This design was run with a modified .lib file in place of the original IHP SG13G2 PDK's. Gate delays, capacitances and power were changed (see the excerpt below), so these are not the results of the original IHP SG13G2. The PDK's .lef, .gds and wire RC files are unchanged.

### config.mk
export PLATFORM = ihp-sg13g2
export DESIGN_NAME = currency_accum
export DESIGN_NICKNAME = d
export VERILOG_FILES = /design/src/rtl/currency_pkg.sv /design/src/rtl/coin_sync.sv /design/src/rtl/currency_accum.sv
export SDC_FILE = /design/constraint.sdc
export NUM_CORES = 1
export LEC_CHECK = 0
export BUFFER_PORTS_ARGS = -buffer_cell sg13g2_buf_4
export CAP_MARGIN = 20
export CORE_MARGIN = 18
export CORE_UTILIZATION = 55
export DETAILED_ROUTE_END_ITERATION = 16
export GPL_TIMING_DRIVEN = 1
export LIB_FILES = /design/modified/sg13g2_stdcell_typ_1p20V_25C.lib
export PLACE_DENSITY_LB_ADDON = 0.1
export SLEW_MARGIN = 0
export SYNTH_ARGS = -nofsm -noshare
export SYNTH_HDL_FRONTEND = slang
export SYNTH_SLANG_ARGS = --single-unit
### constraint.sdc
create_clock -name clk -period 5.28 [get_ports clk]
set_input_delay 1.056 -clock clk [delete_from_list [all_inputs] [get_ports clk]]
set_output_delay 1.056 -clock clk [all_outputs]
set_load 0.005 [all_outputs]
### src/rtl/currency_pkg.sv
// Shared types and constants for the coin credit accumulator: FSM state
// encoding, default widths and the channel-slice helper.
package currency_pkg;

  localparam int DEF_NUM_CH  = 4;
  localparam int DEF_VALUE_W = 7;
  localparam int DEF_TOTAL_W = 10;

  // Widest packed coin bus and channel value the slice helper can handle.
  localparam int MAX_BUS_W = 256;
  localparam int MAX_VAL_W = 32;

  typedef enum logic [1:0] {
    ST_IDLE,
    ST_COLLECT,
    ST_DISPENSE,
    ST_CHANGE
  } state_t;

  // Channel ch's value from a packed bus of w-bit fields; callers truncate to w.
  function automatic logic [MAX_VAL_W-1:0] ch_slice(input logic [MAX_BUS_W-1:0] bus,
                                                    input int                   ch,
                                                    input int                   w);
    return MAX_VAL_W'(bus >> (ch * w));
  endfunction

endpackage

### src/rtl/coin_sync.sv
// One coin channel: 3-flop synchroniser on the asynchronous insertion level,
// rising-edge detect, and capture of the channel value on that edge.
module coin_sync #(
  parameter int VALUE_W = 7
) (
  input  logic               clk,
  input  logic               rst,
  input  logic               coin_valid,
  input  logic [VALUE_W-1:0] coin_value,
  input  logic               hold,
  output logic               rise,
  output logic [VALUE_W-1:0] value
);

  logic s0;
  logic s1;
  logic s2;

  assign rise = s1 & ~s2;

  // NOTE: non-blocking assignments so each flop samples its neighbour's pre-edge value.
  always_ff @(posedge clk) begin
    if (rst) begin
      s0    <= 1'b0;
      s1    <= 1'b0;
      s2    <= 1'b0;
      value <= '0;
    end else begin
      s0 <= coin_valid;
      s1 <= s0;
      s2 <= s1;
      // A coin already waiting keeps its value; the new edge is rejected upstream.
      if (rise && !hold) begin
        value <= coin_value;
      end
    end
  end

endmodule

### src/rtl/currency_accum.sv
// Multi-channel credit accumulator: per-channel pending coins serviced by
// fixed priority, saturation-safe credit, vend handshake and change return.
module currency_accum
  import currency_pkg::*;
#(
  parameter int NUM_CH    = DEF_NUM_CH,
  parameter int VALUE_W   = DEF_VALUE_W,
  parameter int TOTAL_W   = DEF_TOTAL_W,
  parameter int MAX_TOTAL = 2**TOTAL_W - 1
) (
  input  logic                      clk,
  input  logic                      rst,
  input  logic [NUM_CH-1:0]         coin_valid,
  input  logic [NUM_CH*VALUE_W-1:0] coin_value,
  input  logic [TOTAL_W-1:0]        price,
  input  logic                      vend_req,
  input  logic                      cancel,
  input  logic                      dispense_ready,
  input  logic                      change_ready,
  output logic [TOTAL_W-1:0]        total_credit,
  output logic                      credit_avail,
  output logic                      dispense_valid,
  output logic                      change_valid,
  output logic [TOTAL_W-1:0]        change_amount,
  output logic [NUM_CH-1:0]         coin_reject,
  output logic                      insufficient
);

  localparam int               IDX_W   = (NUM_CH > 1) ? $clog2(NUM_CH) : 1;
  localparam logic [TOTAL_W:0] CEILING = (TOTAL_W + 1)'(MAX_TOTAL);

  state_t             state;
  state_t             state_nxt;
  logic [NUM_CH-1:0]  rise;
  logic [VALUE_W-1:0] ch_val [NUM_CH];
  logic [NUM_CH-1:0]  pending;
  logic [NUM_CH-1:0]  pend_nxt;
  logic [NUM_CH-1:0]  reject_nxt;
  logic               insuff_nxt;
  logic [TOTAL_W-1:0] total_nxt;
  logic [TOTAL_W-1:0] change_nxt;
  logic               sel_valid;
  logic [IDX_W-1:0]   sel_idx;
  logic [VALUE_W-1:0] sel_val;
  logic [TOTAL_W:0]   sum;
  logic               fits;
  logic               covers;
  logic               service_ok;

  for (genvar i = 0; i < NUM_CH; i++) begin : g_ch
    coin_sync #(
      .VALUE_W (VALUE_W)
    ) u_sync (
      .clk        (clk),
      .rst        (rst),
      .coin_valid (coin_valid[i]),
      .coin_value (VALUE_W'(ch_slice(MAX_BUS_W'(coin_value), i, VALUE_W))),
      .hold       (pending[i]),
      .rise       (rise[i]),
      .value      (ch_val[i])
    );
  end

  // NOTE: every signal driven here gets a default first, so no path can infer a latch.
  always_comb begin
    sel_valid = 1'b0;
    sel_idx   = '0;
    sel_val   = '0;
    // Scan downwards so the lowest-index pending channel wins.
    for (int i = NUM_CH - 1; i >= 0; i--) begin
      if (pending[i]) begin
        sel_valid = 1'b1;
        sel_idx   = IDX_W'(i);
        sel_val   = ch_val[i];
      end
    end
  end

  // One spare bit so an overflowing sum still compares correctly against the ceiling.
  assign sum    = {1'b0, total_credit} + (TOTAL_W + 1)'(sel_val);
  assign fits   = (sum <= CEILING);
  assign covers = ({1'b0, total_credit} >= {1'b0, price});

  always_comb begin
    state_nxt  = state;
    total_nxt  = total_credit;
    change_nxt = change_amount;
    pend_nxt   = pending;
    reject_nxt = '0;
    insuff_nxt = 1'b0;
    service_ok = 1'b0;

    for (int i = 0; i < NUM_CH; i++) begin
      if (rise[i]) begin
        if (pending[i]) begin
          reject_nxt[i] = 1'b1;
        end else begin
          pend_nxt[i] = 1'b1;
        end
      end
    end

    case (state)
      ST_IDLE: begin
        service_ok = 1'b1;
      end
      ST_COLLECT: begin
        if (cancel) begin
          change_nxt = total_credit;
          state_nxt  = ST_CHANGE;
        end else if (vend_req) begin
          if (covers) begin
            change_nxt = total_credit - price;
            state_nxt  = ST_DISPENSE;
          end else begin
            insuff_nxt = 1'b1;
            service_ok = 1'b1;
          end
        end else begin
          service_ok = 1'b1;
        end
      end
      ST_DISPENSE: begin
        if (dispense_ready) begin
          total_nxt = '0;
          state_nxt = (change_amount != '0) ? ST_CHANGE : ST_IDLE;
        end
      end
      ST_CHANGE: begin
        if (change_ready) begin
          total_nxt  = '0;
          change_nxt = '0;
          state_nxt  = ST_IDLE;
        end
      end
      default: begin
        state_nxt = ST_IDLE;
      end
    endcase

    // Coins wait while a vend or refund is in flight; they are never lost there.
    if (service_ok && sel_valid) begin
      pend_nxt[sel_idx] = 1'b0;
      if (fits) begin
        total_nxt = sum[TOTAL_W-1:0];
        if (state == ST_IDLE) begin
          state_nxt = ST_COLLECT;
        end
      end else begin
        reject_nxt[sel_idx] = 1'b1;
      end
    end
  end

  always_ff @(posedge clk) begin
    if (rst) begin
      state <= ST_IDLE;
    end else begin
      state <= state_nxt;
    end
  end

  // All outputs come straight from flops; valids mirror the next state.
  always_ff @(posedge clk) begin
    if (rst) begin
      pending        <= '0;
      total_credit   <= '0;
      change_amount  <= '0;
      credit_avail   <= 1'b0;
      dispense_valid <= 1'b0;
      change_valid   <= 1'b0;
      coin_reject    <= '0;
      insufficient   <= 1'b0;
    end else begin
      pending        <= pend_nxt;
      total_credit   <= total_nxt;
      change_amount  <= change_nxt;
      credit_avail   <= (total_nxt != '0);
      dispense_valid <= (state_nxt == ST_DISPENSE);
      change_valid   <= (state_nxt == ST_CHANGE);
      coin_reject    <= reject_nxt;
      insufficient   <= insuff_nxt;
    end
  end

endmodule

### ihp-sg13g2_excerpts/config.mk
# From ihp-sg13g2/config.mk (excerpt)
# The design's config.mk overrides what is set with ?=.
export DONT_USE_CELLS += \
sg13g2_lgcp_1 \
sg13g2_sighold \
sg13g2_slgcp_1 \
sg13g2_dfrbp_2
export IO_PLACER_V ?= Metal2
export IO_PLACER_H ?= Metal3
export MIN_ROUTING_LAYER    ?= Metal2
export MAX_ROUTING_LAYER    ?= Metal5
### ihp-sg13g2_excerpts/tech.lef
# From ihp-sg13g2/lef/sg13g2_tech.lef (excerpt)
LAYER Metal1
  TYPE ROUTING ;
  DIRECTION HORIZONTAL ;
  PITCH 0.42 ;
  WIDTH 0.16 ;
END Metal1
LAYER Metal2
  TYPE ROUTING ;
  DIRECTION VERTICAL ;
  PITCH 0.48 ;
  WIDTH 0.20 ;
END Metal2
LAYER Metal3
  TYPE ROUTING ;
  DIRECTION HORIZONTAL ;
  PITCH 0.42 ;
  WIDTH 0.20 ;
END Metal3
LAYER Metal4
  TYPE ROUTING ;
  DIRECTION VERTICAL ;
  PITCH 0.48 ;
  WIDTH 0.20 ;
END Metal4
LAYER Metal5
  TYPE ROUTING ;
  DIRECTION HORIZONTAL ;
  PITCH 0.42 ;
  WIDTH 0.20 ;
END Metal5
# From ihp-sg13g2/lef/sg13g2_stdcell.lef (excerpt)
SITE CoreSite
  CLASS CORE ;
  SIZE 0.48 BY 3.78 ;
END CoreSite
### ihp-sg13g2_excerpts/setRC.tcl
# From ihp-sg13g2/setRC.tcl (excerpt)
# kohm/um and pF/um, for estimates until the routed wires are extracted.
set_layer_rc -layer Metal2 -resistance 2.53519E-03 -capacitance 1.69121E-04
set_layer_rc -layer Metal3 -resistance 1.54329E-03 -capacitance 1.82832E-04
set_layer_rc -layer Metal4 -resistance 6.31424E-04 -capacitance 1.66454E-04
set_layer_rc -layer Metal5 -resistance 6.84051E-04 -capacitance 8.57431E-05
set_wire_rc -signal -resistance 2.07259E-03 -capacitance 1.73072E-04
set_wire_rc -clock -resistance 2.48603E-03 -capacitance 1.44812E-04
### ihp-sg13g2_excerpts/modified/cells.lib
/* Modified .lib (not the original IHP SG13G2 values) */
/* Excerpt of the modified library that the flow read. It holds, for a selection of cell families,
   the type with the most instances after synthesis of run 1. Some cells of the worst setup path
   after synthesis of run 1 are included. Some of that path's arcs have their delay table, with only
   the index points near the path's slews and loads. Where several tables fit an arc's edges, the
   slowest sets its delay; tables that set no delay on this path are left out. Further tables are
   examples, with their first few index points only. Other cells, attributes and tables are omitted.
   */
/* /design/modified/sg13g2_stdcell_typ_1p20V_25C.lib (modified) */
library (sg13g2_stdcell_typ_1p20V_25C) {
  delay_model : table_lookup;
  capacitive_load_unit (1,pf);
  leakage_power_unit : "1pW";
  time_unit : "1ns";
  voltage_unit : "1V";
  input_threshold_pct_fall : 50;
  input_threshold_pct_rise : 50;
  nom_voltage : 1.2;
  output_threshold_pct_fall : 50;
  output_threshold_pct_rise : 50;
  slew_lower_threshold_pct_fall : 20;
  slew_lower_threshold_pct_rise : 20;
  slew_upper_threshold_pct_fall : 80;
  slew_upper_threshold_pct_rise : 80;
  power_lut_template (POWER_7x7ds1) {
    variable_1 : input_transition_time;
    variable_2 : total_output_net_capacitance;
  }
  lu_table_template (TIMING_DELAY_7x7ds1) {
    variable_1 : input_net_transition;
    variable_2 : total_output_net_capacitance;
  }
  power_lut_template (passive_POWER_7x1ds1) {
    variable_1 : input_transition_time;
  }
  cell (sg13g2_a21o_1) {
    area : 12.7008;
    pin (X) {
      direction : "output";
      function : "((A1*A2)+B1)";
      max_capacitance : 0.3;
      timing () {
        related_pin : "A2";
        timing_sense : positive_unate;
        timing_type : combinational;
        when : "!B1";
        cell_fall (TIMING_DELAY_7x7ds1) {
          index_1 ("0.0186, 0.0966, 0.174");
          index_2 ("0.001, 0.0234");
          values ( \
            "0.147813, 0.242599", \
            "0.193752, 0.289505", \
            "0.225723, 0.323498" \
          );
        }
      }
    }
    pin (A1) {
      direction : "input";
      capacitance : 0.00317957;
    }
    pin (A2) {
      direction : "input";
      capacitance : 0.00328459;
    }
    pin (B1) {
      direction : "input";
      capacitance : 0.00307901;
    }
  }
  cell (sg13g2_a21oi_1) {
    area : 9.072;
    cell_leakage_power : 68.6862;
    pin (Y) {
      direction : "output";
      function : "!((A1*A2)+B1)";
      max_capacitance : 0.3;
      internal_power () {
        related_pin : "B1";
        rise_power (POWER_7x7ds1) {
          index_1 ("0.0186, 0.0966");
          index_2 ("0.001, 0.0234");
          values ( \
            "0.0029985, 0.00359676", \
            "0.00291902, 0.00326401" \
          );
        }
      }
    }
    pin (A1) {
      direction : "input";
      capacitance : 0.00352629;
    }
    pin (A2) {
      direction : "input";
      capacitance : 0.0035679;
    }
    pin (B1) {
      direction : "input";
      capacitance : 0.0033676;
    }
  }
  cell (sg13g2_and2_1) {
    area : 9.072;
    cell_leakage_power : 107.336;
    pin (X) {
      direction : "output";
      function : "(A*B)";
      max_capacitance : 0.3;
      timing () {
        related_pin : "A";
        timing_sense : positive_unate;
        timing_type : combinational;
        cell_rise (TIMING_DELAY_7x7ds1) {
          index_1 ("0.0186, 0.0966");
          index_2 ("0.001, 0.0234, 0.039");
          values ( \
            "0.0895016, 0.182361, 0.24136", \
            "0.132958, 0.227131, 0.286027" \
          );
        }
      }
    }
    pin (A) {
      direction : "input";
      capacitance : 0.00315277;
    }
    pin (B) {
      direction : "input";
      capacitance : 0.00314479;
    }
  }
  cell (sg13g2_buf_1) {
    area : 7.2576;
    cell_leakage_power : 87.1504;
    pin (X) {
      direction : "output";
      function : "A";
      max_capacitance : 0.3;
    }
    pin (A) {
      direction : "input";
      capacitance : 0.002535;
    }
  }
  cell (sg13g2_buf_8) {
    area : 23.5872;
    pin (X) {
      direction : "output";
      function : "A";
      max_capacitance : 2.4;
      timing () {
        related_pin : "A";
        timing_sense : positive_unate;
        timing_type : combinational;
        cell_rise (TIMING_DELAY_7x7ds1) {
          index_1 ("0.0966, 0.174, 0.3294, 0.6408");
          index_2 ("0.001, 0.1872");
          values ( \
            "0.177052, 0.316944", \
            "0.223542, 0.367144", \
            "0.290765, 0.442802", \
            "0.383451, 0.553549" \
          );
        }
      }
    }
    pin (A) {
      direction : "input";
      capacitance : 0.00959367;
    }
  }
  cell (sg13g2_dfrbpq_1) {
    area : 48.9888;
    cell_leakage_power : 316.52;
    pin (Q) {
      direction : "output";
      function : "IQ";
      max_capacitance : 0.3;
      timing () {
        related_pin : "CLK";
        timing_sense : non_unate;
        timing_type : rising_edge;
        cell_rise (TIMING_DELAY_7x7ds1) {
          index_1 ("0.0186, 0.0966, 0.174");
          index_2 ("0.001, 0.0234, 0.039");
          values ( \
            "0.261041, 0.369999, 0.442336", \
            "0.323785, 0.433702, 0.506234", \
            "0.366652, 0.476367, 0.548881" \
          );
        }
      }
    }
    pin (CLK) {
      direction : "input";
      capacitance : 0.00285277;
      internal_power () {
        rise_power (passive_POWER_7x1ds1) {
          index_1 ("0.0186, 0.0966");
          values ( \
            "0.0173435, 0.016737" \
          );
        }
      }
    }
    pin (D) {
      direction : "input";
      capacitance : 0.00146221;
    }
    pin (RESET_B) {
      direction : "input";
      capacitance : 0.00523926;
    }
    ff (IQ,IQN) {
      clear : "RESET_B'";
      clocked_on : "CLK";
      next_state : "D";
    }
  }
  cell (sg13g2_inv_1) {
    area : 5.4432;
    cell_leakage_power : 51.0326;
    pin (Y) {
      direction : "output";
      function : "!(A)";
      max_capacitance : 0.3;
      timing () {
        related_pin : "A";
        timing_sense : negative_unate;
        timing_type : combinational;
        cell_rise (TIMING_DELAY_7x7ds1) {
          index_1 ("0.0186, 0.0966");
          index_2 ("0.001, 0.0234");
          values ( \
            "0.0232381, 0.0959335", \
            "0.0450117, 0.143938" \
          );
        }
      }
    }
    pin (A) {
      direction : "input";
      capacitance : 0.0026954;
    }
  }
  cell (sg13g2_mux2_1) {
    area : 18.144;
    cell_leakage_power : 219.242;
    pin (X) {
      direction : "output";
      function : "(!S*A0)+(S*A1)";
      max_capacitance : 0.3;
      timing () {
        related_pin : "S";
        timing_sense : negative_unate;
        timing_type : combinational;
        when : "(A0 * !A1)";
        cell_fall (TIMING_DELAY_7x7ds1) {
          index_1 ("0.0186, 0.0966");
          index_2 ("0.001, 0.0234");
          values ( \
            "0.188506, 0.27837", \
            "0.233909, 0.323676" \
          );
        }
      }
    }
    pin (A0) {
      direction : "input";
      capacitance : 0.00275274;
    }
    pin (A1) {
      direction : "input";
      capacitance : 0.00285576;
    }
    pin (S) {
      direction : "input";
      capacitance : 0.00499981;
    }
  }
  cell (sg13g2_nand2_1) {
    area : 7.2576;
    cell_leakage_power : 95.0574;
    pin (Y) {
      direction : "output";
      function : "!(A*B)";
      max_capacitance : 0.3;
      internal_power () {
        related_pin : "B";
        rise_power (POWER_7x7ds1) {
          index_1 ("0.0186, 0.0966, 0.174");
          index_2 ("0.001, 0.0234");
          values ( \
            "0.00266623, 0.00286789", \
            "0.00245771, 0.00268182", \
            "0.00261673, 0.00259753" \
          );
        }
      }
    }
    pin (A) {
      direction : "input";
      capacitance : 0.00300137;
    }
    pin (B) {
      direction : "input";
      capacitance : 0.00309724;
    }
  }
  cell (sg13g2_nand4_1) {
    area : 10.8864;
    pin (Y) {
      direction : "output";
      function : "!(A*B*C*D)";
      max_capacitance : 0.3;
      timing () {
        related_pin : "C";
        timing_sense : negative_unate;
        timing_type : combinational;
        cell_fall (TIMING_DELAY_7x7ds1) {
          index_1 ("0.174, 0.3294");
          index_2 ("0.001, 0.0234, 0.039");
          values ( \
            "0.181689, 0.463492, 0.646446", \
            "0.220871, 0.532787, 0.721583" \
          );
        }
      }
    }
    pin (A) {
      direction : "input";
      capacitance : 0.00298587;
    }
    pin (B) {
      direction : "input";
      capacitance : 0.00313075;
    }
    pin (C) {
      direction : "input";
      capacitance : 0.00315023;
    }
    pin (D) {
      direction : "input";
      capacitance : 0.00311931;
    }
  }
  cell (sg13g2_nor2_1) {
    area : 7.2576;
    cell_leakage_power : 100.337;
    pin (Y) {
      direction : "output";
      function : "!(A+B)";
      max_capacitance : 0.3;
    }
    pin (A) {
      direction : "input";
      capacitance : 0.00389207;
    }
    pin (B) {
      direction : "input";
      capacitance : 0.0037364;
    }
  }
  cell (sg13g2_nor2b_2) {
    area : 12.7008;
    pin (Y) {
      direction : "output";
      function : "!(A+!B_N)";
      max_capacitance : 0.6;
      timing () {
        related_pin : "B_N";
        timing_sense : positive_unate;
        timing_type : combinational;
        cell_fall (TIMING_DELAY_7x7ds1) {
          index_1 ("0.0186, 0.0966, 0.174");
          index_2 ("0.001, 0.0468");
          values ( \
            "0.115582, 0.214132", \
            "0.176286, 0.276568", \
            "0.216945, 0.319531" \
          );
        }
      }
    }
    pin (A) {
      direction : "input";
      capacitance : 0.00725971;
    }
    pin (B_N) {
      direction : "input";
      capacitance : 0.003431;
    }
  }
  cell (sg13g2_nor4_2) {
    area : 21.7728;
    pin (Y) {
      direction : "output";
      function : "!(A+B+C+D)";
      max_capacitance : 0.6;
      timing () {
        related_pin : "A";
        timing_sense : negative_unate;
        timing_type : combinational;
        cell_rise (TIMING_DELAY_7x7ds1) {
          index_1 ("0.0186, 0.0966, 0.174");
          index_2 ("0.001, 0.0468");
          values ( \
            "0.183487, 0.637088", \
            "0.225489, 0.679998", \
            "0.252968, 0.712229" \
          );
        }
      }
    }
    pin (A) {
      direction : "input";
      capacitance : 0.00737137;
    }
    pin (B) {
      direction : "input";
      capacitance : 0.00731796;
    }
    pin (C) {
      direction : "input";
      capacitance : 0.00726024;
    }
    pin (D) {
      direction : "input";
      capacitance : 0.00708348;
    }
  }
  cell (sg13g2_o21ai_1) {
    area : 9.072;
    cell_leakage_power : 102.578;
    pin (Y) {
      direction : "output";
      function : "!((A1+A2)*B1)";
      max_capacitance : 0.3;
      timing () {
        related_pin : "B1";
        timing_sense : negative_unate;
        timing_type : combinational;
        when : "(!A1 * A2)";
        cell_rise (TIMING_DELAY_7x7ds1) {
          index_1 ("0.0966, 0.174");
          index_2 ("0.001, 0.0234");
          values ( \
            "0.0864862, 0.254753", \
            "0.108146, 0.317368" \
          );
        }
      }
    }
    pin (A1) {
      direction : "input";
      capacitance : 0.00310183;
    }
    pin (A2) {
      direction : "input";
      capacitance : 0.00307335;
    }
    pin (B1) {
      direction : "input";
      capacitance : 0.00295286;
    }
  }
  cell (sg13g2_or2_1) {
    area : 9.072;
    cell_leakage_power : 125.236;
    pin (X) {
      direction : "output";
      function : "(A+B)";
      max_capacitance : 0.3;
      timing () {
        related_pin : "A";
        timing_sense : positive_unate;
        timing_type : combinational;
        cell_rise (TIMING_DELAY_7x7ds1) {
          index_1 ("0.0186, 0.0966");
          index_2 ("0.001, 0.0234, 0.039");
          values ( \
            "0.0732767, 0.159043, 0.215506", \
            "0.12159, 0.208036, 0.264568" \
          );
        }
      }
    }
    pin (A) {
      direction : "input";
      capacitance : 0.00293781;
    }
    pin (B) {
      direction : "input";
      capacitance : 0.00273357;
    }
  }
  cell (sg13g2_tiehi) {
    area : 7.2576;
    cell_leakage_power : 44.7109;
    pin (L_HI) {
      direction : "output";
      function : "1";
    }
  }
  cell (sg13g2_xnor2_1) {
    area : 14.5152;
    cell_leakage_power : 200.61;
    pin (Y) {
      direction : "output";
      function : "!(A^B)";
      max_capacitance : 0.3;
      timing () {
        related_pin : "A";
        timing_sense : non_unate;
        timing_type : combinational;
        cell_rise (TIMING_DELAY_7x7ds1) {
          index_1 ("0.0186, 0.0966");
          index_2 ("0.001, 0.0234, 0.039");
          values ( \
            "0.0641874, 0.21997, 0.326089", \
            "0.0966866, 0.257928, 0.364477" \
          );
        }
      }
    }
    pin (A) {
      direction : "input";
      capacitance : 0.00579044;
    }
    pin (B) {
      direction : "input";
      capacitance : 0.00524096;
    }
  }
}
The following results are with the modified .lib, not the original.
### Cells and area after synthesis of run 1, for the excerpt's cell types

Cells by type
* nand2_1: number 83, total area 602.4 um^2
* dfrbpq_1: number 74, total area 3625.2 um^2
* a21oi_1: number 66, total area 598.8 um^2
* nor2_1: number 44, total area 319.3 um^2
* o21ai_1: number 30, total area 272.2 um^2
* inv_1: number 23, total area 125.2 um^2
* xnor2_1: number 19, total area 275.8 um^2
* buf_1: number 16, total area 116.1 um^2
* a21o_1: number 12, total area 152.4 um^2
* and2_1: number 9, total area 81.6 um^2
* buf_8: number 7, total area 165.1 um^2
* or2_1: number 7, total area 63.5 um^2
* mux2_1: number 4, total area 72.6 um^2
* nor4_2: number 2, total area 43.5 um^2
* nand4_1: number 2, total area 21.8 um^2
* nor2b_2: number 1, total area 12.7 um^2
* tiehi: number 1, total area 7.3 um^2
* types not in the excerpt (18): number 158, total area 1754.1 um^2
* all cells: number 558, total area 8309.5 um^2

### Slew, load and delay along the worst setup path after synthesis of run 1

No wires, ideal clock.

* kind: input to register
* arrival at the input port: 1.0560 ns

Arcs
* nor2b_2: pins B_N->Y, edges fall->fall, input transition 0.0000 ns, output load 0.0222 pF, cell delay 0.1464 ns
* a221oi_1: pins B2->Y, edges fall->rise, input transition 0.0845 ns, output load 0.0065 pF, cell delay 0.2661 ns
* nand4_1: pins C->Y, edges rise->fall, input transition 0.2235 ns, output load 0.0097 pF, cell delay 0.3074 ns
* a21o_1: pins A1->X, edges fall->fall, input transition 0.2361 ns, output load 0.0037 pF, cell delay 0.2377 ns
* a22oi_1: pins A1->Y, edges fall->rise, input transition 0.0484 ns, output load 0.0026 pF, cell delay 0.1089 ns
* buf_1: pins A->X, edges rise->rise, input transition 0.1070 ns, output load 0.0200 pF, cell delay 0.2686 ns
* nor2_1: pins A->Y, edges rise->fall, input transition 0.1724 ns, output load 0.0117 pF, cell delay 0.1812 ns
* o21ai_1: pins B1->Y, edges fall->rise, input transition 0.1246 ns, output load 0.0098 pF, cell delay 0.1659 ns
* buf_8: pins A->X, edges rise->rise, input transition 0.2575 ns, output load 0.0439 pF, cell delay 0.2938 ns
* mux2_1: pins S->X, edges rise->fall, input transition 0.0854 ns, output load 0.0032 pF, cell delay 0.2363 ns
* a21o_1: pins A2->X, edges fall->fall, input transition 0.0585 ns, output load 0.0103 pF, cell delay 0.2109 ns
* nor4_2: pins A->Y, edges fall->rise, input transition 0.0726 ns, output load 0.0036 pF, cell delay 0.2386 ns
* a21oi_1: pins A2->Y, edges rise->fall, input transition 0.1809 ns, output load 0.0015 pF, cell delay 0.1398 ns

* arrival time: 3.8578 ns
* data required time: 5.0338 ns
* slack: 1.1761 ns

The following results are with the modified .lib, not the original.
==> reports/qor.yml, run 1 <==
sta:
  finalHoldViolations: 0
  min_period_ns: 4.67
  skew_ns: 0.00811
  fmax_mhz: 214
  worstMarginPinSlew_ns: 0.653
  fin_crit_sh_pct: 88.5
  relSlewSlack_pct: 74.0
  setup-violations-final: 0
  slew_violations: 0
  drv_fanout: 1
  fin_tns_setup_ns: 0
  rsz0062_at_grt: "false"
critical_path:
  ff2ff_path_depth: 13
  reg2reg_setup_slack_ns: 0.61
  timing.rr.start: "pending[0]$_SDFF_PP0_"
  reg2reg_to: "credit_avail$_SDFF_PP0_"
  crit_required_ns: 5.78
  startpoint_type: "register"
  cp_max_fo: 8
  crit_arrival_ns: 5.17
  endpoint_kind: "register"
  path_class: "reg2reg"
logic_synthesis:
  ys.flop_type: "dfrbpq_1"
  synthCells: 558
  ys_ff_latch: 74
  synth.avg_cell_area_um2: 14.9
  netlist_area_mm2: 0.00831
  yosysSeqAreaShare_pct: 43.6
  synth.distinct_cells: 35
  ys_warn_count: 1
clocking:
  cts_tree: "built"
  htreeDepth: 4
  numCtsBuffers: 17
  insertion_delay_ns: 0.72
  post_cts_resized: 0
  holdBufCountCts: 0
  cts_buffer_depth: 2
  clock-sinks: 74
  path_clk_slew_ns: 0.08
  cts-root-buf: "buf_4"
  cts_setup_buffers: 0
grt:
  grt-ovfl-total: 0
  antenna_found_initial: 0
  top_usage_layer: "Metal2"
  track_usage_pct: 8.78
  grt_pass1_vias: 4161
  grtUsagemetal4_pct: 0.179
  grt_start_max_net_pins: 17
  grt_pass1_wl_um: 25900
  grtUsagemetal2_pct: 22.7
  use_metal3_pct: 13.4
route:
  drtPass1Iterations: 5
  drt_drc_violations_left: 0
  drtIter0Drc: 266
  drt-wirelength-per-cell_um: 22.3
  vias_per_cell: 5.65
  antenna_left: 0
  routed_wl_um: 16100
  vias: 4094
floorplan:
  chipHeight_um: 159
  tap_cells: 0
  core_mm2: 0.0148
  die_area_mm2: 0.0253
  io_pins: 76
  rows: 32
  die_x_um: 159
  start_util_pct: 56.1
placement:
  port_buffers: 75
  gp_congestion: 0.497
  place_area_mm2: 0.00962
  dp_hpwl_um: 13200
worst_hold_path:
  holdPathEnd: "g_ch[0].u_sync.s1$_SDFF_PP0_"
  min-delay-start: "g_ch[0].u_sync.s0$_SDFF_PP0_"
  hold_class: "reg2reg"
  whs_path_depth: 1
flow_run:
  maxCapViolCount: 0
outcome:
  violations: "max-fanout violations"
  status: "complete, but fails checks"
final_layout:
  area_delta_synth_final_pct: 21.1
  antenna_cells: 0
  final_nets: 768
  drive_gt1_share_pct: 14.5
  stdcell_area_mm2: 0.0101
power_and_ir_drop:
  leakagePower_uw: 0.275
  power_density_mw_per_mm2: 177
  ir_drop_mv: 2.68
-- cell families (layout without fill, tap and decap cells) --
family / Yosys count / after routing / share of synthesized area, %
muxes: 4 / 4 / 0.873
xor gates and xnor gates: 25 / 25 / 4.37
AOI/OAI and AO/OA: 135 / 135 / 16.5
other: 1 / 74 / 0.0873
and+or+nand+nor: 258 / 258 / 26.4
DFF: 74 / 74 / 43.6
buffers and inverters: 61 / 154 / 8.10
-- stage by stage --
stage	setup slack (ns)	total power (uW)	util [%]	hold WS, ns	std cells
final	0.607	1780	68.0	0.475	724
after global placement	0.727	1400	65.0	0.444	701
after floorplan	1.18	1360	-	0.431	631
after global routing	0.166	1830	68.0	0.493	724
after CTS	0.708	1790	68.0	0.474	724
after detailed placement	0.624	1400	65.0	0.444	701
-- synthesized netlist by cell type, types with 9 or more instances --
| library cell | instances | share of area, % |
|---|---|---|
| nor2_1 | 44 | 3.8 |
| nand2_1 | 83 | 7.2 |
| a221oi_1 | 13 | 2.3 |
| and2_1 | 9 | 0.98 |
| dfrbpq_1 | 74 | 44 |
| nor2b_1 | 34 | 3.7 |
| nor3_1 | 12 | 1.3 |
| a21o_1 | 12 | 1.8 |
| inv_1 | 23 | 1.5 |
| a21oi_1 | 66 | 7.2 |
| buf_1 | 16 | 1.4 |
| xnor2_1 | 19 | 3.3 |
| nand2b_1 | 28 | 3.1 |
| a22oi_1 | 12 | 1.6 |
| nand3_1 | 18 | 2.0 |
| o21ai_1 | 30 | 3.3 |
-- worst max-delay path, stage by stage (launching register included) --
cell and delay, ns:
dfrbpq_1 0.52, buf_1 0.41, inv_1 0.26, mux2_1 0.29
a22oi_1 0.16, o21ai_1 0.40, a21o_2 0.36, a21oi_2 0.14
o21ai_1 0.60, buf_1 0.50, nor3_1 0.16, a21o_1 0.23
nor4_2 0.27, a21oi_1 0.16
-- power by group --
part | internal, uW | switching, uW | total (uW)
Sequential | 1210 | 9.82 | 1220
Clock | 248 | 161 | 409
Combinational | 72.0 | 77.9 | 150
Total | 1530 | 248 | 1780
-- sequential cells by signal (all words and copies together), names as in the netlist --
register           flops
change_amount         10
change_valid           1
coin_reject            4
credit_avail           1
dispense_valid         1
g_ch.u_sync.s0         4
g_ch.u_sync.s1         4
g_ch.u_sync.s2         4
g_ch.u_sync.value     28
insufficient           1
pending                4
state                  2
total_credit          10
-- per-layer routing --
| metal | wire length (um) | part of all wire (%) |
|---|---|---|
| Metal3 | 6870 | 43 |
| Metal5 | 29 | 0.18 |
| Metal2 | 8770 | 54 |
| Metal4 | 455 | 2.8 |
-- cell usage in the layout (no fill, tap or decap), types with 16 or more instances in the layout --
cell type  Yosys  layout
nor2b_1       34      34
a21oi_1       66      66
o21ai_1       30      30
dfrbpq_1      74      74
xnor2_1       19      19
tiehi          1      74
buf_8          7      16
buf_4          4      76
nor2_1        44      44
nand3_1       18      18
nand2_1       83      83
buf_1         16      33
nand2b_1      28      28
inv_1         23      23
-- worst max-delay path by stage --
| stage | depth (start not counted) | slack [ns] | from | to |
|---|---|---|---|---|
| after global placement | 13 | 0.73 | price[0] | credit_avail$_SDFF_PP0_ |
| after floorplan | 13 | 1.18 | price[0] | credit_avail$_SDFF_PP0_ |
| final | 13 | 0.61 | pending[0]$_SDFF_PP0_ | credit_avail$_SDFF_PP0_ |
| after global routing | 13 | 0.17 | pending[0]$_SDFF_PP0_ | credit_avail$_SDFF_PP0_ |
| after CTS | 13 | 0.71 | pending[0]$_SDFF_PP0_ | credit_avail$_SDFF_PP0_ |
| after detailed placement | 14 | 0.62 | price[0] | change_amount[5]$_SDFFE_PP0P_ |
-- layout make-up --
| cell class | count | area [um^2] |
|---|---|---|
| clock buffers | 23 | 446 |
| fillers | 752 | 4740 |
| inverters | 23 | 125 |
| multi-input cells | 422 | 4000 |
| flip-flops and latches | 74 | 3630 |
| tie cells | 74 | 537 |
| repair buffers | 108 | 1330 |
Power figures use the tool's default switching activity.
==> run 2, diff against run 1 <==
--- a/config.mk
+++ b/config.mk
@@ -7,8 +7,11 @@
 export LEC_CHECK = 0
 export BUFFER_PORTS_ARGS = -buffer_cell sg13g2_buf_4
 export CAP_MARGIN = 20
+export CELL_PAD_IN_SITES_DETAIL_PLACEMENT = 1
+export CELL_PAD_IN_SITES_GLOBAL_PLACEMENT = 1
 export CORE_MARGIN = 18
-export CORE_UTILIZATION = 55
+export CORE_UTILIZATION = 46
+export CTS_BUF_LIST = sg13g2_buf_8
 export DETAILED_ROUTE_END_ITERATION = 16
 export GPL_TIMING_DRIVEN = 1
 export LIB_FILES = /design/modified/sg13g2_stdcell_typ_1p20V_25C.lib
The following results are with the modified .lib, not the original.
==> reports/qor.yml, run 2 (same netlist as run 1, synthesis figures left out) <==
outcome:
  status: "complete, but fails checks"  # unchanged
  violations: "max-fanout violations"  # unchanged
grt:
  grt_start_max_net_pins: 17  # unchanged
  grt_pass1_wl_um: 29600  # was 25,900 um
  track_usage_pct: 9.00  # was 8.78%
  antenna_found_initial: 0  # unchanged
  grt_pass1_vias: 4396  # was 4,161
  grt-ovfl-total: 0  # unchanged
power_and_ir_drop:
  leakagePower_uw: 0.355  # was 0.275 uW
  power_density_mw_per_mm2: 177  # about the same
  power_uw: 1780  # about the same
  ir_drop_mv: 1.71  # was 2.68 mV
critical_path:
  cp_max_fo: 8  # unchanged
  path_class: "reg2reg"  # unchanged
  startpoint_type: "register"  # unchanged
  crit_arrival_ns: 5.04  # was 5.17 ns
  endpoint_kind: "register"  # unchanged
  ff2ff_path_depth: 15  # was 13
  crit_required_ns: 5.55  # was 5.78 ns
route:
  vias_per_cell: 5.61  # was 5.65
  vias: 4072  # was 4,094
  drtIter0Drc: 177  # was 266
  drtPass1Iterations: 4  # was 5
  drt_drc_violations_left: 0  # unchanged
  antenna_left: 0  # unchanged
  routed_wl_um: 18500  # was 16,100 um
  drt-wirelength-per-cell_um: 25.5  # was 22.3 um
floorplan:
  io_pins: 76  # unchanged
  core_mm2: 0.0177  # was 0.0148 mm^2
  die_x_um: 170  # was 159 um
  die_area_mm2: 0.0290  # was 0.0253 mm^2
  tap_cells: 0  # unchanged
  start_util_pct: 46.9  # was 56.1%
  chipHeight_um: 170  # was 159 um
  rows: 35  # was 32
clocking:
  cts_tree: "built"  # unchanged
  path_clk_slew_ns: 0.07  # was 0.08 ns
  clock-sinks: 74  # unchanged
  insertion_delay_ns: 0.50  # was 0.72 ns
  numCtsBuffers: 17  # unchanged
  cts-root-buf: "buf_8"  # was buf_4
  holdBufCountCts: 0  # unchanged
  htreeDepth: 4  # unchanged
  cts_setup_buffers: 0  # unchanged
  post_cts_resized: 0  # unchanged
  cts_buffer_depth: 2  # unchanged
final_layout:
  final_nets: 770  # was 768
  final_cell_mix: "nand2_1 (83), buf_4 (75), dfrbpq_1 (74), tiehi (74), a21oi_1 (66)"  # was nand2_1 (83), buf_4 (76), dfrbpq_1 (74), tiehi (74), a21oi_1 (66)
  top_regs: "g_ch.u_sync.value: 28 flops, change_amount: 10 flops, total_credit: 10 flops"  # unchanged
  num-fill-cells: 1246  # was 752
  largest_reg_flops: 28  # unchanged
  antenna_cells: 0  # unchanged
  regMostFlops: "g_ch.u_sync.value"  # unchanged
  area_delta_synth_final_pct: 21.2  # was 21.1%
  drive_gt1_share_pct: 13.6  # was 14.5%
  layout_commonest_cell: "nand2_1"  # unchanged
placement:
  dp_hpwl_um: 15000  # was 13,200 um
  gp_congestion: 0.482  # was 0.497
  port_buffers: 75  # unchanged
sta:
  slew_violations: 0  # unchanged
  fin_crit_sh_pct: 90.5  # was 88.5%
  min_period_ns: 4.78  # was 4.67 ns
  fin_tns_setup_ns: 0  # unchanged
  relSlewSlack_pct: 72.6  # was 74.0%
  fmax_mhz: 209  # was 214 MHz
  finalHoldViolations: 0  # unchanged
  worstMarginPinSlew_ns: 0.687  # was 0.653 ns
  drv_fanout: 1  # unchanged
  skew_ns: 0.0101  # was 0.00811 ns
  hold_slack_ns: 0.480  # was 0.475 ns
  setup-violations-final: 0  # unchanged
  rsz0062_at_grt: "false"  # unchanged
worst_hold_path:
  hold_class: "reg2reg"  # unchanged
  whs_path_depth: 1  # unchanged
flow_run:
  maxCapViolCount: 0  # unchanged
run 2: worst paths after layout:
| check | endpoint | slack [ns] | start |
|---|---|---|---|
| max | credit_avail$_SDFF_PP0_ | 0.50 | pending[0]$_SDFF_PP0_ |
| min | g_ch[0].u_sync.s1$_SDFF_PP0_ | 0.48 | g_ch[0].u_sync.s0$_SDFF_PP0_ |
| max reg2reg | credit_avail$_SDFF_PP0_ | 0.50 | pending[0]$_SDFF_PP0_ |
| min reg2reg | g_ch[0].u_sync.s1$_SDFF_PP0_ | 0.48 | g_ch[0].u_sync.s0$_SDFF_PP0_ |
run 2: worst max-delay path, cell delays in order (launching register included):
cell,delay (ns)
dfrbpq_1,0.48
buf_1,0.32
or2_1,0.26
a21oi_1,0.13
a221oi_1,0.42
buf_1,0.42
o21ai_1,0.23
a22oi_1,0.32
a21oi_2,0.15
o21ai_1,0.26
buf_1,0.42
buf_1,0.38
a21o_1,0.19
a22oi_1,0.13
nor4_1,0.28
a21oi_1,0.17
run 2: cell type report:
| type | count | area, um^2 | share of cell area (%) |
|---|---|---|---|
| inverters | 23 | 125 | 1.24 |
| clock inverters | 6 | 32.7 | 0.324 |
| flip-flops and latches | 74 | 3630 | 36.0 |
| tie cells | 74 | 537 | 5.33 |
| repair buffers | 110 | 1340 | 13.3 |
| multi-input cells | 422 | 4000 | 39.8 |
| clock buffers | 17 | 401 | 3.98 |
run 2: report_power, final:
group,switching [uW],internal [uW]
Sequential,9.97,1220
Clock,167,230
Combinational,82.1,72.2
Total,259,1520
run 2: metal layers:
metal	track usage [%]	wire [um]	up-vias
Metal5	0	0	-
Metal4	0	440	0
Metal3	13.3	7690	77
Metal2	24.0	10300	1796
Metal1	-	-	2199
run 2: stage by stage:
stage | setup WS (ns) | cells | instance area (um^2) | util (%)
after floorplan | 1.18 | 631 | 8840 | -
after global routing | 0.0749 | 726 | 10100 | 56.8
after CTS | 0.546 | 726 | 10100 | 56.8
after global placement | 0.716 | 703 | 9630 | 54.4
after detailed placement | 0.508 | 703 | 9630 | 54.4
final | 0.503 | 726 | 10100 | 56.8
==> run 3, diff against run 2 <==
--- a/config.mk
+++ b/config.mk
@@ -10,7 +10,7 @@
 export CELL_PAD_IN_SITES_DETAIL_PLACEMENT = 1
 export CELL_PAD_IN_SITES_GLOBAL_PLACEMENT = 1
 export CORE_MARGIN = 18
-export CORE_UTILIZATION = 46
+export CORE_UTILIZATION = 42
 export CTS_BUF_LIST = sg13g2_buf_8
 export DETAILED_ROUTE_END_ITERATION = 16
 export GPL_TIMING_DRIVEN = 1
==> constraint.sdc (replaced) <==
create_clock -name clk -period 3.95 [get_ports clk]
set_input_delay 0.79 -clock clk [delete_from_list [all_inputs] [get_ports clk]]
set_output_delay 0.79 -clock clk [all_outputs]
set_load 0.005 [all_outputs]
The following results are with the modified .lib, not the original.
==> reports/qor.yml, run 3 (same netlist as run 1, synthesis figures left out) <==
outcome:
  status: "complete, but fails checks"  # unchanged
  violations: "max-fanout violations, negative setup slack"  # was max-fanout violations
critical_path:
  crit_required_ns: 4.20  # was 5.55 ns
  reg2reg_setup_slack_ns: -0.06  # was 0.50 ns
  crit_arrival_ns: 4.26  # was 5.04 ns
  cp_max_fo: 7  # was 8
  endpoint_kind: "register"  # unchanged
  startpoint_type: "register"  # unchanged
  ff2ff_path_depth: 14  # was 15
  path_class: "reg2reg"  # unchanged
sta:
  relSlewSlack_pct: 77.2  # was 72.6%
  fmax_mhz: 249  # was 209 MHz
  fin_tns_setup_ns: -0.0610  # was 0 ns
  fin_crit_sh_pct: 102  # was 90.5%
  rsz0062_at_grt: "true"  # was false
  setup_slack_ns: -0.0610  # was 0.503 ns
  hold_slack_ns: 0.468  # was 0.480 ns
  min_period_ns: 4.01  # was 4.78 ns
  finalHoldViolations: 0  # unchanged
  slew_violations: 0  # unchanged
  skew_ns: 0.00804  # was 0.0101 ns
  worstMarginPinSlew_ns: 0.572  # was 0.687 ns
  setup-violations-final: 1  # was 0
  drv_fanout: 1  # unchanged
power_and_ir_drop:
  leakagePower_uw: 0.390  # was 0.355 uW
  power_uw: 2400  # was 1780 uW
  ir_drop_mv: 3.79  # was 1.71 mV
  power_density_mw_per_mm2: 225  # was 177 mW/mm^2
route:
  drt_drc_violations_left: 0  # unchanged
  routed_wl_um: 19500  # was 18,500 um
  drtIter0Drc: 186  # was 177
  vias_per_cell: 5.53  # was 5.61
  vias: 4370  # was 4,072
  antenna_left: 0  # unchanged
  drt-wirelength-per-cell_um: 24.7  # was 25.5 um
  drtPass1Iterations: 4  # unchanged
grt:
  grt_pass1_wl_um: 30500  # was 29,600 um
  grt-ovfl-total: 0  # unchanged
  antenna_found_initial: 0  # unchanged
  grt_pass1_vias: 4610  # was 4,396
  track_usage_pct: 8.60  # was 9.00%
  grt_start_max_net_pins: 17  # unchanged
final_layout:
  fin_util_pct: 55.8  # was 56.8%
  top_regs: "g_ch.u_sync.value: 28 flops, change_amount: 10 flops, total_credit: 10 flops"  # unchanged
  final_nets: 834  # was 770
  regMostFlops: "g_ch.u_sync.value"  # unchanged
  area_delta_synth_final_pct: 28.0  # was 21.2%
  layout_commonest_cell: "buf_1"  # was nand2_1
  drive_gt1_share_pct: 15.9  # was 13.6%
  largest_reg_flops: 28  # unchanged
  final_cell_mix: "buf_1 (84), nand2_1 (83), buf_4 (76)"  # was nand2_1 (83), buf_4 (75), dfrbpq_1 (74), tiehi (74), a21oi_1 (66)
  antenna_cells: 0  # unchanged
clocking:
  path_clk_slew_ns: 0.07  # about the same
  numCtsBuffers: 17  # unchanged
  cts-root-buf: "buf_8"  # unchanged
  htreeDepth: 4  # unchanged
  cts_buffer_depth: 2  # unchanged
  holdBufCountCts: 0  # unchanged
  clock-sinks: 74  # unchanged
  cts_tree: "built"  # unchanged
  insertion_delay_ns: 0.50  # about the same
floorplan:
  die_area_mm2: 0.0312  # was 0.0290 mm^2
  tap_cells: 0  # unchanged
  io_pins: 76  # unchanged
  core_mm2: 0.0191  # was 0.0177 mm^2
  die_x_um: 177  # was 170 um
  chipHeight_um: 177  # was 170 um
  rows: 36  # was 35
  start_util_pct: 43.6  # was 46.9%
placement:
  dp_hpwl_um: 15500  # was 15,000 um
  port_buffers: 75  # unchanged
  gp_congestion: 0.467  # was 0.482
worst_hold_path:
  whs_path_depth: 1  # unchanged
  hold_class: "reg2reg"  # unchanged
flow_run:
  maxCapViolCount: 0  # unchanged
[run 3: cell count changes in the layout (fill, tap and decap cells not counted), moves of 2 or more]
cell,before,now
buf_2,0,12
dfrbpq_2,0,6
buf_1,35,84
a21oi_2,1,4
dfrbpq_1,74,68
buf_8,17,19
a21oi_1,66,63
[run 3: final timing paths]
path / startpoint / end
max reg2reg: pending[2]$_SDFF_PP0_ / credit_avail$_SDFF_PP0_
min: g_ch[1].u_sync.s0$_SDFF_PP0_ / g_ch[1].u_sync.s1$_SDFF_PP0_
min reg2reg: g_ch[1].u_sync.s0$_SDFF_PP0_ / g_ch[1].u_sync.s1$_SDFF_PP0_
max: pending[2]$_SDFF_PP0_ / credit_avail$_SDFF_PP0_
[run 3: worst max-delay path, cell delays in order (launching register included)]
cell	delay [ns]
dfrbpq_2	0.38
buf_2	0.20
nand3b_1	0.22
nand3_1	0.23
buf_1	0.23
nand4_1	0.24
o21ai_1	0.22
buf_1	0.26
a21o_1	0.19
a22oi_1	0.17
o21ai_1	0.40
a221oi_1	0.27
a221oi_1	0.41
nor4_2	0.16
a21oi_1	0.18
[run 3: per-stage QoR]
step / cells / area [um^2] / worst slack, ns
after floorplan: 631 / 8840 / 0.112
after global placement: 738 / 9900 / -0.223
after detailed placement: 738 / 9900 / -0.303
after CTS: 784 / 10600 / -0.00246
after global routing: 790 / 10600 / -0.477
final: 790 / 10600 / -0.0610
[run 3: final cells by class]
| class | instances | area [um^2] |
|---|---|---|
| fill | 1381 | 8440 |
| inverter | 23 | 127 |
| sequential | 74 | 3640 |
| multi-input combinational | 422 | 4030 |
| clock inverter | 6 | 32.7 |
| timing repair buffer | 174 | 1870 |
| clock buffer | 17 | 401 |
| tie | 74 | 537 |
[run 3: metal layers]
layer   global-route usage [%]  vias to the layer above  routed length, um
Metal5                       0                        -                  0
Metal4                       0                        0                294
Metal3                    13.2                       59               8250
Metal2                    22.2                     1979              11000
Metal1                       -                     2332                  -
[run 3: repair_timing]
| item | CTS | global route |
|---|---|---|
| resized for setup | 11 | 10 |
| setup buffers | 23 | 10 |
| setup endpoints to repair | 12 | 25 |
| pin swaps | 17 | 15 |
[run 3: power by group]
part	switching, uW	internal [uW]	total (uW)
sequential	13.8	1630	1640
clock	221	308	529
combinational	116	109	225
total	351	2040	2400
